The PDK used here is IHP SG13G2 with a modified .lib file: the timing, capacitance and power values were changed, while the .lef, .gds and wire RC files are unchanged. All results below are for the modified .lib, and differ from what the original PDK gives.

**src/rtl/dadda_mult4.sv**
```systemverilog
/*------------------------------------------------------------------------
 * dadda_mult4 : registered 4x4 unsigned multiplier (Dadda tree + ripple CPA)
 * Rev 1.0
 *----------------------------------------------------------------------*/
`default_nettype none

module dadda_mult4_ha (
   input  logic x_i,
   input  logic y_i,
   output logic s_o,
   output logic c_o
);
   assign s_o = x_i ^ y_i;
   assign c_o = x_i & y_i;
endmodule

module dadda_mult4_fa (
   input  logic x_i,
   input  logic y_i,
   input  logic z_i,
   output logic s_o,
   output logic c_o
);
   assign s_o = x_i ^ y_i ^ z_i;
   assign c_o = (x_i & y_i) | (z_i & (x_i ^ y_i));
endmodule

module dadda_mult4 (
   input  logic       clk,
   input  logic       rst_n,
   input  logic       in_valid,
   input  logic [3:0] a,
   input  logic [3:0] b,
   output logic [7:0] op,
   output logic       out_valid
);
   logic [3:0] a_q, b_q;
   logic       v_q;
   logic [7:0] op_q, op_d;
   logic       out_valid_q;
   logic [3:0] pp [4];
   logic [7:0] w_sum;

   genvar gi;
   generate
      for (gi = 0; gi < 4; gi++) begin : g_pp
         assign pp[gi] = {4{a_q[gi]}} & b_q;   // pp[i][j], weight i+j
      end
   endgenerate

   // Stage 1: heights 1,2,3,4,3,2,1 -> max 3
   logic s1_3, c1_4, s2_4, c2_5;
   dadda_mult4_ha u_ha1 (.x_i(pp[3][0]), .y_i(pp[2][1]), .s_o(s1_3), .c_o(c1_4));
   dadda_mult4_ha u_ha2 (.x_i(pp[3][1]), .y_i(pp[2][2]), .s_o(s2_4), .c_o(c2_5));

   // Stage 2: heights -> max 2
   logic s3_2, c3_3, s4_3, c4_4, s5_4, c5_5, s6_5, c6_6;
   dadda_mult4_ha u_ha3 (.x_i(pp[2][0]), .y_i(pp[1][1]), .s_o(s3_2), .c_o(c3_3));
   dadda_mult4_fa u_fa4 (.x_i(s1_3), .y_i(pp[1][2]), .z_i(pp[0][3]), .s_o(s4_3), .c_o(c4_4));
   dadda_mult4_fa u_fa5 (.x_i(s2_4), .y_i(pp[1][3]), .z_i(c1_4),     .s_o(s5_4), .c_o(c5_5));
   dadda_mult4_fa u_fa6 (.x_i(pp[3][2]), .y_i(pp[2][3]), .z_i(c2_5), .s_o(s6_5), .c_o(c6_6));

   // Final ripple-carry adder over the two remaining rows
   logic [6:1] k;
   assign w_sum[0] = pp[0][0];
   dadda_mult4_ha u_cpa1 (.x_i(pp[1][0]), .y_i(pp[0][1]), .s_o(w_sum[1]), .c_o(k[1]));
   dadda_mult4_fa u_cpa2 (.x_i(s3_2), .y_i(pp[0][2]), .z_i(k[1]), .s_o(w_sum[2]), .c_o(k[2]));
   dadda_mult4_fa u_cpa3 (.x_i(s4_3), .y_i(c3_3),     .z_i(k[2]), .s_o(w_sum[3]), .c_o(k[3]));
   dadda_mult4_fa u_cpa4 (.x_i(s5_4), .y_i(c4_4),     .z_i(k[3]), .s_o(w_sum[4]), .c_o(k[4]));
   dadda_mult4_fa u_cpa5 (.x_i(s6_5), .y_i(c5_5),     .z_i(k[4]), .s_o(w_sum[5]), .c_o(k[5]));
   dadda_mult4_fa u_cpa6 (.x_i(pp[3][3]), .y_i(c6_6), .z_i(k[5]), .s_o(w_sum[6]), .c_o(k[6]));
   assign w_sum[7] = k[6];

   always_comb begin
      op_d = op_q;
      if (v_q) op_d = w_sum;
   end

   always_ff @(posedge clk or negedge rst_n) begin
      if (!rst_n) begin
         a_q         <= 4'h0;
         b_q         <= 4'h0;
         v_q         <= 1'b0;
         op_q        <= 8'h00;
         out_valid_q <= 1'b0;
      end else begin
         if (in_valid) begin
            a_q <= a;
            b_q <= b;
         end
         v_q         <= in_valid;
         op_q        <= op_d;
         out_valid_q <= v_q;
      end
   end

   assign op        = op_q;
   assign out_valid = out_valid_q;
endmodule

`default_nettype wire

```
**config.mk**
```make
export PLATFORM = ihp-sg13g2
export DESIGN_NAME = dadda_mult4
export DESIGN_NICKNAME = d
export VERILOG_FILES = /design/src/rtl/dadda_mult4.sv
export SDC_FILE = /design/constraint.sdc
export NUM_CORES = 1
export LEC_CHECK = 0
export BUFFER_PORTS_ARGS = -buffer_cell sg13g2_buf_2
export CORE_AREA = 18 18 81 84
export DETAILED_ROUTE_END_ITERATION = 8
export DIE_AREA = 0 0 99 102
export GPL_ROUTABILITY_DRIVEN = 0
export LIB_FILES = /design/modified/sg13g2_stdcell_typ_1p20V_25C.lib
export PLACE_DENSITY = 0.68
export SLEW_MARGIN = 20
export SYNTH_ARGS = -nofsm -noshare
export SYNTH_HDL_FRONTEND = slang
export SYNTH_HIERARCHICAL = 1
export SYNTH_SLANG_ARGS = --single-unit
```
**constraint.sdc**
```tcl
create_clock -name clk -period 1.4 [get_ports clk]
set_input_delay 0.07 -clock clk [delete_from_list [all_inputs] [get_ports clk]]
set_output_delay 0.07 -clock clk [all_outputs]
set_load 0.05 [all_outputs]
```
**ihp-sg13g2_excerpts/config.mk**
```make
# Excerpt of ihp-sg13g2/config.mk
# A value set with ?= is a default, which the design's own settings replace.
export DONT_USE_CELLS += \
sg13g2_lgcp_1 \
sg13g2_sighold \
sg13g2_slgcp_1 \
sg13g2_dfrbp_2
export CORE_MARGIN ?= 17.5
export PLACE_DENSITY ?= 0.65
export MIN_ROUTING_LAYER    ?= Metal2
export MAX_ROUTING_LAYER    ?= Metal5
```
**ihp-sg13g2_excerpts/tech.lef**
```lef
# Excerpt of ihp-sg13g2/lef/sg13g2_tech.lef
LAYER Metal2
  TYPE ROUTING ;
  DIRECTION VERTICAL ;
  PITCH 0.48 ;
  WIDTH 0.20 ;
END Metal2
LAYER Metal3
  TYPE ROUTING ;
  DIRECTION HORIZONTAL ;
  PITCH 0.42 ;
  WIDTH 0.20 ;
END Metal3
LAYER Metal4
  TYPE ROUTING ;
  DIRECTION VERTICAL ;
  PITCH 0.48 ;
  WIDTH 0.20 ;
END Metal4
LAYER Metal5
  TYPE ROUTING ;
  DIRECTION HORIZONTAL ;
  PITCH 0.42 ;
  WIDTH 0.20 ;
END Metal5
# Excerpt of ihp-sg13g2/lef/sg13g2_stdcell.lef
SITE CoreSite
  CLASS CORE ;
  SIZE 0.48 BY 3.78 ;
END CoreSite
```
**ihp-sg13g2_excerpts/setRC.tcl**
```tcl
# Excerpt of ihp-sg13g2/setRC.tcl
# kohm/um and pF/um, for estimates until the routed wires are extracted.
set_layer_rc -layer Metal2 -resistance 2.53519E-03 -capacitance 1.69121E-04
set_layer_rc -layer Metal3 -resistance 1.54329E-03 -capacitance 1.82832E-04
set_layer_rc -layer Metal4 -resistance 6.31424E-04 -capacitance 1.66454E-04
set_layer_rc -layer Metal5 -resistance 6.84051E-04 -capacitance 8.57431E-05
set_wire_rc -signal -resistance 2.07259E-03 -capacitance 1.73072E-04
set_wire_rc -clock -resistance 2.48603E-03 -capacitance 1.44812E-04
```
**ihp-sg13g2_excerpts/modified/cells.lib**
```liberty
/* modified .lib: these are not the original PDK's values */
/* An excerpt, not the whole library; the values are the modified ones that the flow read. Cells:
   for some kinds of gate, the type with the most total area after synthesis (run 1). It also covers
   part of the worst setup path after synthesis (run 1). Some of that path's arcs have their delay
   table, with only the index points near the path's slews and loads. Where several tables fit an
   arc's edges, the slowest sets its delay; tables that set no delay on this path are left out. The
   other tables are samples, cut to their first index points. Other cells, attributes and tables are
   omitted. */
/* /design/modified/sg13g2_stdcell_typ_1p20V_25C.lib (modified) */
library (sg13g2_stdcell_typ_1p20V_25C) {
  delay_model : table_lookup;
  capacitive_load_unit (1,pf);
  leakage_power_unit : "1pW";
  time_unit : "1ns";
  voltage_unit : "1V";
  nom_voltage : 1.2;
  power_lut_template (POWER_7x7ds1) {
    variable_1 : input_transition_time;
    variable_2 : total_output_net_capacitance;
  }
  lu_table_template (TIMING_DELAY_7x7ds1) {
    variable_1 : input_net_transition;
    variable_2 : total_output_net_capacitance;
  }
  power_lut_template (passive_POWER_7x1ds1) {
    variable_1 : input_transition_time;
  }
  cell (sg13g2_a21oi_1) {
    area : 9.072;
    cell_leakage_power : 85.8578;
    pin (Y) {
      direction : "output";
      function : "!((A1*A2)+B1)";
      timing () {
        related_pin : "A2";
        timing_sense : negative_unate;
        timing_type : combinational;
        cell_fall (TIMING_DELAY_7x7ds1) {
          index_1 ("0.0186, 0.0966, 0.174");
          index_2 ("0.001, 0.0234, 0.039");
          values ( \
            "0.031483, 0.099535, 0.145622", \
            "0.0522181, 0.12642, 0.172889", \
            "0.0658482, 0.149705, 0.198045" \
          );
        }
      }
    }
    pin (A1) {
      direction : "input";
      capacitance : 0.00349615;
    }
    pin (A2) {
      direction : "input";
      capacitance : 0.00353741;
    }
    pin (B1) {
      direction : "input";
      capacitance : 0.00333882;
    }
  }
  cell (sg13g2_and2_1) {
    area : 9.072;
    cell_leakage_power : 72.9333;
    pin (X) {
      direction : "output";
      function : "(A*B)";
      timing () {
        related_pin : "B";
        timing_sense : positive_unate;
        timing_type : combinational;
        cell_rise (TIMING_DELAY_7x7ds1) {
          index_1 ("0.0186, 0.0966, 0.174");
          index_2 ("0.001, 0.0234");
          values ( \
            "0.0566915, 0.111766", \
            "0.0814256, 0.137131", \
            "0.098288, 0.154952" \
          );
        }
      }
      internal_power () {
        related_pin : "B";
        rise_power (POWER_7x7ds1) {
          index_1 ("0.0186, 0.0966, 0.174");
          index_2 ("0.001, 0.0234, 0.039");
          values ( \
            "0.00437045, 0.00459555, 0.00459687", \
            "0.00423257, 0.00443407, 0.00448795", \
            "0.00420745, 0.00437542, 0.00439486" \
          );
        }
      }
    }
    pin (A) {
      direction : "input";
      capacitance : 0.00312735;
    }
    pin (B) {
      direction : "input";
      capacitance : 0.00311943;
    }
  }
  cell (sg13g2_buf_16) {
    area : 45.36;
    cell_leakage_power : 540.302;
    pin (X) {
      direction : "output";
      function : "A";
      timing () {
        related_pin : "A";
        timing_sense : positive_unate;
        timing_type : combinational;
        cell_rise (TIMING_DELAY_7x7ds1) {
          index_1 ("0.0186, 0.0966, 0.174");
          index_2 ("0.001, 0.3744, 0.624");
          values ( \
            "0.031343, 0.0727675, 0.0974417", \
            "0.0524216, 0.0945146, 0.119137", \
            "0.0660946, 0.109316, 0.133829" \
          );
        }
      }
    }
    pin (A) {
      direction : "input";
      capacitance : 0.0226764;
    }
  }
  cell (sg13g2_dfrbpq_1) {
    area : 48.9888;
    cell_leakage_power : 188.891;
    pin (Q) {
      direction : "output";
      function : "IQ";
      timing () {
        related_pin : "CLK";
        timing_sense : non_unate;
        timing_type : rising_edge;
        cell_rise (TIMING_DELAY_7x7ds1) {
          index_1 ("0.0186, 0.0966, 0.174");
          index_2 ("0.001, 0.0234");
          values ( \
            "0.139118, 0.197185", \
            "0.172556, 0.231135", \
            "0.195401, 0.253873" \
          );
        }
      }
    }
    pin (CLK) {
      direction : "input";
      capacitance : 0.00249271;
      internal_power () {
        rise_power (passive_POWER_7x1ds1) {
          index_1 ("0.0186, 0.0966");
          values ( \
            "0.00695948, 0.00671611" \
          );
        }
      }
    }
    pin (D) {
      direction : "input";
      capacitance : 0.00127766;
    }
    pin (RESET_B) {
      direction : "input";
      capacitance : 0.00457799;
    }
    ff (IQ,IQN) {
      clear : "RESET_B'";
      clocked_on : "CLK";
      next_state : "D";
    }
  }
  cell (sg13g2_inv_1) {
    area : 5.4432;
    cell_leakage_power : 32.1316;
    pin (Y) {
      direction : "output";
      function : "!(A)";
      timing () {
        related_pin : "A";
        timing_sense : negative_unate;
        timing_type : combinational;
        cell_rise (TIMING_DELAY_7x7ds1) {
          index_1 ("0.0186, 0.0966, 0.174");
          index_2 ("0.001, 0.0234");
          values ( \
            "0.0150122, 0.0619747", \
            "0.0290784, 0.0929867", \
            "0.0361053, 0.117552" \
          );
        }
      }
    }
    pin (A) {
      direction : "input";
      capacitance : 0.0026954;
    }
  }
  cell (sg13g2_mux2_1) {
    area : 18.144;
    cell_leakage_power : 118.243;
    pin (X) {
      direction : "output";
      function : "(!S*A0)+(S*A1)";
    }
    pin (A0) {
      direction : "input";
      capacitance : 0.00380935;
    }
    pin (A1) {
      direction : "input";
      capacitance : 0.00395192;
    }
    pin (S) {
      direction : "input";
      capacitance : 0.00691892;
    }
  }
  cell (sg13g2_mux2_2) {
    area : 19.9584;
    pin (X) {
      direction : "output";
      function : "(!S*A0)+(S*A1)";
      timing () {
        related_pin : "A1";
        timing_sense : positive_unate;
        timing_type : combinational;
        cell_fall (TIMING_DELAY_7x7ds1) {
          index_1 ("0.0186, 0.0966");
          index_2 ("0.001, 0.0468");
          values ( \
            "0.0761131, 0.133647", \
            "0.097695, 0.155455" \
          );
        }
      }
    }
    pin (A0) {
      direction : "input";
      capacitance : 0.00379775;
    }
    pin (A1) {
      direction : "input";
      capacitance : 0.00393912;
    }
    pin (S) {
      direction : "input";
      capacitance : 0.00690779;
    }
  }
  cell (sg13g2_nand3_1) {
    area : 9.072;
    cell_leakage_power : 31.3865;
    pin (Y) {
      direction : "output";
      function : "!(A*B*C)";
      timing () {
        related_pin : "A";
        timing_sense : negative_unate;
        timing_type : combinational;
        cell_rise (TIMING_DELAY_7x7ds1) {
          index_1 ("0.0186, 0.0966");
          index_2 ("0.001, 0.0234, 0.039");
          values ( \
            "0.0207511, 0.0724036, 0.107427", \
            "0.0399283, 0.107218, 0.143368" \
          );
        }
      }
    }
    pin (A) {
      direction : "input";
      capacitance : 0.0037725;
    }
    pin (B) {
      direction : "input";
      capacitance : 0.00394243;
    }
    pin (C) {
      direction : "input";
      capacitance : 0.00390271;
    }
  }
  cell (sg13g2_nor2_1) {
    area : 7.2576;
    cell_leakage_power : 52.2418;
    pin (Y) {
      direction : "output";
      function : "!(A+B)";
      timing () {
        related_pin : "B";
        timing_sense : negative_unate;
        timing_type : combinational;
        cell_rise (TIMING_DELAY_7x7ds1) {
          index_1 ("0.0186, 0.0966");
          index_2 ("0.001, 0.0234, 0.039");
          values ( \
            "0.0216207, 0.102409, 0.157366", \
            "0.0355742, 0.123945, 0.178962" \
          );
        }
      }
    }
    pin (A) {
      direction : "input";
      capacitance : 0.00285824;
    }
    pin (B) {
      direction : "input";
      capacitance : 0.00274392;
    }
  }
  cell (sg13g2_o21ai_1) {
    area : 9.072;
    cell_leakage_power : 86.1152;
    pin (Y) {
      direction : "output";
      function : "!((A1+A2)*B1)";
      timing () {
        related_pin : "A1";
        timing_sense : negative_unate;
        timing_type : combinational;
        cell_rise (TIMING_DELAY_7x7ds1) {
          index_1 ("0.0186, 0.0966, 0.174");
          index_2 ("0.001, 0.0234, 0.039");
          values ( \
            "0.0655047, 0.219154, 0.324364", \
            "0.0934413, 0.250911, 0.356399", \
            "0.111606, 0.27809, 0.383963" \
          );
        }
      }
    }
    pin (A1) {
      direction : "input";
      capacitance : 0.0030344;
    }
    pin (A2) {
      direction : "input";
      capacitance : 0.00300654;
    }
    pin (B1) {
      direction : "input";
      capacitance : 0.00288867;
    }
  }
  cell (sg13g2_xnor2_1) {
    area : 14.5152;
    cell_leakage_power : 136.337;
    pin (Y) {
      direction : "output";
      function : "!(A^B)";
      timing () {
        related_pin : "B";
        timing_sense : positive_unate;
        timing_type : combinational;
        when : "A";
        cell_fall (TIMING_DELAY_7x7ds1) {
          index_1 ("0.0186, 0.0966");
          index_2 ("0.001, 0.0234, 0.039");
          values ( \
            "0.0388475, 0.0881226, 0.122478", \
            "0.0561373, 0.106715, 0.14119" \
          );
        }
      }
      timing () {
        related_pin : "B";
        timing_sense : non_unate;
        timing_type : combinational;
        cell_fall (TIMING_DELAY_7x7ds1) {
          index_1 ("0.0186, 0.0966, 0.174");
          index_2 ("0.001, 0.0234");
          values ( \
            "0.0225284, 0.0740054", \
            "0.0364665, 0.0937262", \
            "0.0449944, 0.110528" \
          );
        }
      }
      internal_power () {
        related_pin : "B";
        rise_power (POWER_7x7ds1) {
          index_1 ("0.0186, 0.0966, 0.174");
          index_2 ("0.001, 0.0234");
          values ( \
            "0.00548872, 0.0054659", \
            "0.00525605, 0.00536483", \
            "0.0052599, 0.00537445" \
          );
        }
      }
    }
    pin (A) {
      direction : "input";
      capacitance : 0.00545314;
    }
    pin (B) {
      direction : "input";
      capacitance : 0.00493566;
    }
  }
}
```
The following results are with the modified .lib, not the original.
[Yosys cells after proc, flatten, opt, wreduce, memory -nomap -nowiden]
Cells that the tools add are included.
Storage, ports and cells
  word-level logic and storage cells: 57
  register bits after elaboration: 18
  input bits: 11
Operators by class
  bitwise gates (word level): 52
Operators by type and width (number)
  $and A1 B1 Y1: 20
  $xor A1 B1 Y1: 20
  $and A4 B4 Y4: 4
  $or A1 B1 Y1: 8

[Longest topological paths before layout]
Gate-level depths: netlist (run 1).
  depth after elaboration: 13
  mapped depth: 13
  depth with buffers taken out: 13

[Hierarchy]
The synthesis (run 1) kept the hierarchy.
Modules (own cells, without submodules)
  dadda_mult4: instances 1, cells an instance 53, area an instance 1395.3 um^2, seq. area each 881.8 um^2
  dadda_mult4_fa: instances 8, cells an instance 5, area an instance 52.6 um^2, seq. area each 0.0 um^2
  dadda_mult4_ha: instances 4, cells an instance 2, area an instance 23.6 um^2, seq. area each 0.0 um^2

[Least setup slack after synthesis (run 1)]
OpenSTA, ideal clock, no wires.
  path kind: reg2reg
  start: register a_q[0]
  end: register op_q[6], in the netlist op[6]
  arrival: 962 ps
  stages on the path, launching flop included: 14
  path slack: 331 ps
  buffers on the path: 0
  required time: 1294 ps
  cell sequence: dfrbpq_1 > and2_1 > and2_1 > a21oi_1 > nor2_1 > a21oi_1 > nor2_1 > a21oi_1 > nor2_1 > a21oi_1 > nor2_1 > xnor2_1 > xnor2_1 > mux2_2
RTL lines
  start: declaration: line 37  | logic [3:0] a_q, b_q;
  start signal: assignment: line 81  | a_q <= 4'h0;
  start signal: assignment: line 88  | a_q <= a;
  end signal: assignment: line 92  | op_q <= op_d;
  end: declaration: line 39  | logic [7:0] op_q, op_d;

[Cells and area after synthesis (run 1), for the excerpt's cell types]
Cells by type
  dfrbpq_1: number 18, area 881.8 um^2
  xnor2_1: number 16, area 232.2 um^2
  and2_1: number 19, area 172.4 um^2
  mux2_1: number 8, area 145.2 um^2
  mux2_2: number 7, area 139.7 um^2
  nor2_1: number 16, area 116.1 um^2
  a21oi_1: number 8, area 72.6 um^2
  buf_16: number 1, area 45.4 um^2
  nand3_1: number 1, area 9.1 um^2
  o21ai_1: number 1, area 9.1 um^2
  inv_1: number 1, area 5.4 um^2
  types not in the excerpt (2): number 5, area 81.6 um^2
  all cells: number 101, area 1910.6 um^2

[Worst setup path after synthesis (run 1), arc by arc]
OpenSTA, ideal clock, no wires.
Launch
  path kind: reg2reg
  clock arrival at the launching flip-flop: 0.0000 ns
Arcs
  dfrbpq_1: arc CLK -> Q, transitions rise -> rise, slew at the input 0.0000 ns, fanout 5, load capacitance 0.0174 pF, arc delay 0.1737 ns
  and2_1: arc B -> X, transitions rise -> rise, slew at the input 0.0714 ns, fanout 2, load capacitance 0.0082 pF, arc delay 0.0914 ns
  and2_1: arc B -> X, transitions rise -> rise, slew at the input 0.0384 ns, fanout 3, load capacitance 0.0114 pF, arc delay 0.0885 ns
  a21oi_1: arc A2 -> Y, transitions rise -> fall, slew at the input 0.0474 ns, fanout 1, load capacitance 0.0027 pF, arc delay 0.0444 ns
  nor2_1: arc B -> Y, transitions fall -> rise, slew at the input 0.0302 ns, fanout 3, load capacitance 0.0114 pF, arc delay 0.0616 ns
  a21oi_1: arc A2 -> Y, transitions rise -> fall, slew at the input 0.0683 ns, fanout 1, load capacitance 0.0027 pF, arc delay 0.0501 ns
  nor2_1: arc B -> Y, transitions fall -> rise, slew at the input 0.0301 ns, fanout 3, load capacitance 0.0114 pF, arc delay 0.0616 ns
  a21oi_1: arc A2 -> Y, transitions rise -> fall, slew at the input 0.0683 ns, fanout 1, load capacitance 0.0027 pF, arc delay 0.0501 ns
  nor2_1: arc B -> Y, transitions fall -> rise, slew at the input 0.0328 ns, fanout 3, load capacitance 0.0114 pF, arc delay 0.0622 ns
  a21oi_1: arc A2 -> Y, transitions rise -> fall, slew at the input 0.0685 ns, fanout 1, load capacitance 0.0027 pF, arc delay 0.0501 ns
  nor2_1: arc B -> Y, transitions fall -> rise, slew at the input 0.0328 ns, fanout 3, load capacitance 0.0114 pF, arc delay 0.0622 ns
  xnor2_1: arc B -> Y, transitions rise -> fall, slew at the input 0.0685 ns, fanout 1, load capacitance 0.0049 pF, arc delay 0.0411 ns
  xnor2_1: arc B -> Y, transitions fall -> fall, slew at the input 0.0288 ns, fanout 1, load capacitance 0.0039 pF, arc delay 0.0475 ns
  mux2_2: arc A1 -> X, transitions fall -> fall, slew at the input 0.0245 ns, fanout 1, load capacitance 0.0013 pF, arc delay 0.0781 ns
At the end point
  arrival: 0.9624 ns
  required time: 1.2938 ns
  path slack: 0.3314 ns

The following results are with the modified .lib, not the original.
==> impl_metrics.toml, run 1 <==
[pwr]
p_per_area_mw_per_mm2 = 532.9
power_leakage_uw = 0.07960
p_total_uw = 1119
vdd_drop_max_mv = 3.459

[drt]
vias_per_cell = 5.287
final_antenna_net_count = 0
drtPass1Iterations = 3
drc = 0
drt_iter0_markers = 29
metal4_length_um = 7
wl_metal3_um = 1074
avgRoutedWirePerCell_um = 19.63
vias = 682
routed_wl_um = 2532
drt-metal2-wl_um = 1450

[floorplan]
start_util_pct = 47.65
die_w_um = 99
nWellTaps = 0
die_y_um = 102
fp.coreArea_sq_mm = 0.004010
fp.dieArea_sq_mm = 0.01010
ios = 20
rows = 17

[critical_path]
cp_top_family = "simple AND/OR/NAND/NOR gates"
crit_path_end_kind = "flip-flop"
crit_buf_inv = 0
path_class = "flip-flop to flip-flop"
slowest_delay_ns = 0.21
crit_path_start_kind = "flip-flop"
worstPathRequired_ns = 1.40
slowest_stage = "dfrbpq_1"
crit_path_max_fanout = 5
crit_arrival_ns = 1.18
crit_path_cell_trace = "and2_1 > and2_1 > a21oi_1 > nor2_1 > a21oi_1 > nor2_1 > a21oi_1 > nor2_1 > a21oi_1 > nor2_1 > xnor2_1 > xnor2_1 > mux2_2"

[sta]
setup-tns-final_ns = 0
drv_fanout = 0
max_slew_margin_pct = 94.64
min_period_ns = 1.176
rsz0062_at_grt = "no"
clock_skew_ns = 0.002307
drv_slew = 0
worst_pin_slew_ns = 0.1345
setup_viol = 0
final_hold_viol_count = 0
timing.final.crit_share_pct = 83.99
fmax_mhz = 850.5

[grt]
use_metal3_pct = 6.466
busiest_layer = "Metal2"
antenna_found_initial = 0
use_metal4_pct = 0
grt_pass1_vias = 753
track_usage_pct = 4.099
use_metal2_pct = 10.30
gr-total-overflow = 0
grt_pass1_wl_um = 4334
grt_max_degree = 9

[synthesis]
postSynthAreaPerCell_sq_um = 18.92
synthTopCellsByArea = "dfrbpq_1 (46%), xnor2_1 (12%), and2_1 (9.0%)"
syn_inst = 101
synth_area_sq_mm = 0.001911
syn_nets = 112
synth_cell_types = 13
ys_seq_elements = 18
synth_top_flop_cell = "dfrbpq_1"
ys_seq_area_share_pct = 46.15
synth_common_cells = "and2_1 (19), dfrbpq_1 (18), nor2_1 (16), xnor2_1 (16)"
synth_top_area_share_pct = 46.15
netlist.top_cell.by_area = "dfrbpq_1"
synth_warnings = 15
synth_most_common_cell = "and2_1"

[layout]
area_growth_pct = 9.877
drive_gt1_share_pct = 24.03
fillers = 219
final_nets = 140
diodes = 0

[clock_tree]
clock_sinks = 18
cts_resized = 0
h-tree-depth = 2
cts_buffer_depth = 2
cts_root_buf = "buf_2"
clk_pin_slew_ns = 0.03
insertion_delay_ns = 0.10
cts_tree = "built"
numCtsBuffers = 5
postCtsSetupRepairBufs = 0
holdBufCountCts = 0

[job]
cap_violations = 0

[place]
dp_hpwl_um = 2079
port_buffers = 19

[outcome]
outcome = "finished clean"

[min_path]
hold_class = "input pin to flip-flop"
-- cells by family after synthesis --
family / after synthesis / synth area share [%]
buf+inv: 3 / 3.894
mux: 15 / 14.91
flops: 18 / 46.15
compound gates: 9 / 4.274
xor+xnor: 20 / 15.19
simple gates: 36 / 15.57
-- sequential cells by signal, summed over array words and instances (netlist names) --
name and count:
a_q 4, b_q 4, op 8, out_valid 1, v_q 1
-- worst reg2reg max path: cells and delay by family, from the launching register on --
kind	cells	stage delay, ns
and+or+nand+nor	6	0.47
AOI/OAI and AO/OA	4	0.23
DFF	1	0.21
xor gates and xnor gates	2	0.09
muxes	1	0.08
-- cells in the final DEF, fill, tap and decap left out --
| cell | Yosys | routed |
|---|---|---|
| buf_2 | 0 | 24 |
| xor2_1 | 4 | 4 |
| nor2_1 | 16 | 16 |
| buf_1 | 0 | 4 |
| nand3_1 | 1 | 1 |
| mux2_1 | 8 | 8 |
| dfrbpq_1 | 18 | 18 |
| a21oi_1 | 8 | 8 |
| xnor2_1 | 16 | 16 |
| mux2_2 | 7 | 7 |
| o21ai_1 | 1 | 1 |
| and2_1 | 19 | 19 |
| inv_1 | 1 | 3 |
-- metal layers --
layer	share of wire, %	up-vias
Metal1	-	398
Metal2	57	282
Metal3	42	2
Metal4	0.28	0
Metal5	0	-
-- per-stage QoR --
step | setup WS (ns) | utilization (%) | hold WS, ns | cells | instance area, sq um
5_1_grt | 0.1121 | 52.35 | 0.07288 | 129 | 2099
6_report | 0.2242 | 52.35 | 0.09250 | 129 | 2099
2_1_floorplan | 0.3314 | - | 0.09868 | 101 | 1911
3_5_place_dp | 0.2261 | 50.95 | 0.1990 | 122 | 2043
3_3_place_gp | 0.2551 | 50.95 | 0.1974 | 122 | 2043
4_1_cts | 0.2217 | 52.35 | 0.08870 | 129 | 2099
-- power breakdown --
| part | internal, uW | total, uW | switching [uW] |
|---|---|---|---|
| combinational | 144 | 397 | 253 |
| clock | 49.1 | 158 | 108 |
| sequential | 517 | 564 | 47.5 |
| total | 710 | 1120 | 409 |
-- cell type report --
cell class | instances | area (sq um) | share of cell area, %
multi-input combinational | 80 | 954.4 | 45.46
sequential | 18 | 881.8 | 42.01
timing repair buffer | 23 | 201.4 | 9.594
clock buffer | 5 | 45.36 | 2.161
clock inverter | 2 | 10.89 | 0.5186
inverter | 1 | 5.443 | 0.2593
-- worst paths after layout --
| path | start | to | slack, ns | depth (start not counted) |
|---|---|---|---|---|
| max reg2reg | a_q[0] | op[6] | 0.22 | 13 |
| min reg2reg | v_q | out_valid | 0.21 | 0 |
| max | a_q[0] | op[6] | 0.22 | 13 |
| min in group asynchronous | rst_n | b_q[2] | 0.11 | 1 |
| min | a[1] | a_q[1] | 0.09 | 2 |
| max in group asynchronous | rst_n | op[3] | 1.13 | 2 |
(Power assumes the default switching activity.)
==> inputs of run 2 (changes only) <==
- clock period: 1.4 -> 1.1 ns (I/O delays scaled with it)
The following results are with the modified .lib, not the original.
==> impl_metrics.toml, run 2 (synthesis results as in run 1) <==
[clock_tree]
h-tree-depth = 2
numCtsBuffers = 5
clk_pin_slew_ns = 0.03
cts_tree = "built"
cts_root_buf = "buf_2"
clock_sinks = 18
holdBufCountCts = 0
insertion_delay_ns = 0.10
cts_buffer_depth = 2

[grt]
grt_max_degree = 9
track_usage_pct = 4.214
antenna_found_initial = 0
grt_pass1_wl_um = 4507
grt_pass1_vias = 797
gr-total-overflow = 0

[sta]
timing.final.crit_share_pct = 93.70
setup_viol = 0
min_period_ns = 1.031
drv_slew = 0
fmax_mhz = 970.2
final_hold_viol_count = 0
setup-tns-final_ns = 0
max_slew_margin_pct = 94.35
drv_fanout = 0
worst_pin_slew_ns = 0.1417
clock_skew_ns = 0.002361

[drt]
vias_per_cell = 5.167
routed_wl_um = 2745
vias = 744
final_antenna_net_count = 0
drtPass1Iterations = 4
avgRoutedWirePerCell_um = 19.06
drt_iter0_markers = 22
drc = 0

[floorplan]
fp.dieArea_sq_mm = 0.01010
start_util_pct = 47.65
fp.coreArea_sq_mm = 0.004010
rows = 17
ios = 20
nWellTaps = 0
die_y_um = 102
die_w_um = 99

[place]
dp_hpwl_um = 2192
port_buffers = 19
placed_cells = 135

[layout]
fillers = 236
largest_reg_flops = 8
drive_gt1_share_pct = 27.08
area_growth_pct = 16.71
layout_commonest_cell = "buf_2"
fin_cells = 144
diodes = 0
final_nets = 155
mostFrequentLayoutCells = "buf_2 (24), buf_1 (19), and2_1 (18), xnor2_1 (16), dfrbpq_1 (15)"

[critical_path]
crit_path_max_fanout = 3
worstPathRequired_ns = 1.10
path_class = "flip-flop to flip-flop"
crit_path_end_kind = "flip-flop"
crit_arrival_ns = 1.03
crit_path_start_kind = "flip-flop"

[pwr]
p_per_area_mw_per_mm2 = 654.4
p_total_uw = 1459
vdd_drop_max_mv = 4.805
power_leakage_uw = 0.07158

[outcome]
outcome = "finished clean"

[min_path]
hold_class = "input pin to flip-flop"

[job]
cap_violations = 0
## run 2: cell count changes in the layout (fill, tap and decap cells not counted), sizes merged
| cell | change |
|---|---|
| buf | +15 |
## run 2: routing by layer
metal	routed length (um)	share of wire, %	global-route usage, %
Metal2	1605	58	10.77
Metal3	1119	41	6.503
Metal4	21	0.77	0
Metal5	0	0	0
## run 2: area by class of cell
class / instances / area [sq um] / share of cell area (%)
Inverter: 1 / 5.443 / 0.2441
Timing Repair Buffer: 38 / 310.3 / 13.91
Sequential cell: 18 / 887.2 / 39.79
Multi-Input combinational cell: 80 / 970.7 / 43.53
Clock inverter: 2 / 10.89 / 0.4882
Clock buffer: 5 / 45.36 / 2.034
## run 2: power breakdown
part           switching (uW)  internal (uW)  total (uW)
clock                     137           62.5         199
sequential               47.5            660         707
combinational             354            198         553
## run 2: final timing paths
kind | start | to | slack (ns) | cells after the start
worst max-delay path | b_q[1] | op[6] | 0.07 | 13
worst min-delay path | a[3] | a_q[3] | 0.08 | 2
worst max register to register | b_q[1] | op[6] | 0.07 | 13
worst min register to register | v_q | out_valid | 0.21 | 0
max in group asynchronous | rst_n | op[4] | 0.85 | 2
min in group asynchronous | rst_n | v_q | 0.11 | 1
## run 2: metrics by stage
step	util [%]	setup slack (ns)	hold slack, ns	area, sq um
final	55.61	0.06926	0.07984	2230
after CTS	54.84	0.007218	0.07288	2199
after floorplan	-	0.03136	0.08368	1911
after detailed placement	53.30	-0.008876	0.1841	2137
after global placement	53.30	0.02278	0.1828	2137
after global routing	55.61	-0.01952	0.06762	2230
## run 2: worst max-delay path, cell delays in order, from the launching register on
cell	delay [ns]
dfrbpq_2	0.17
and2_1	0.08
and2_2	0.10
a21oi_1	0.06
nor2_2	0.05
a21oi_1	0.06
nor2_2	0.04
a21oi_1	0.05
nor2_2	0.04
a21oi_1	0.05
nor2_2	0.05
xnor2_1	0.04
xnor2_1	0.05
mux2_2	0.08
## run 2: what timing repair did
item                                    4_1_cts  5_1_grt
setup buffers                                 0        2
endpoints found under the setup margin        1        2
pin swaps                                     0        1
gates resized for setup                       3        5
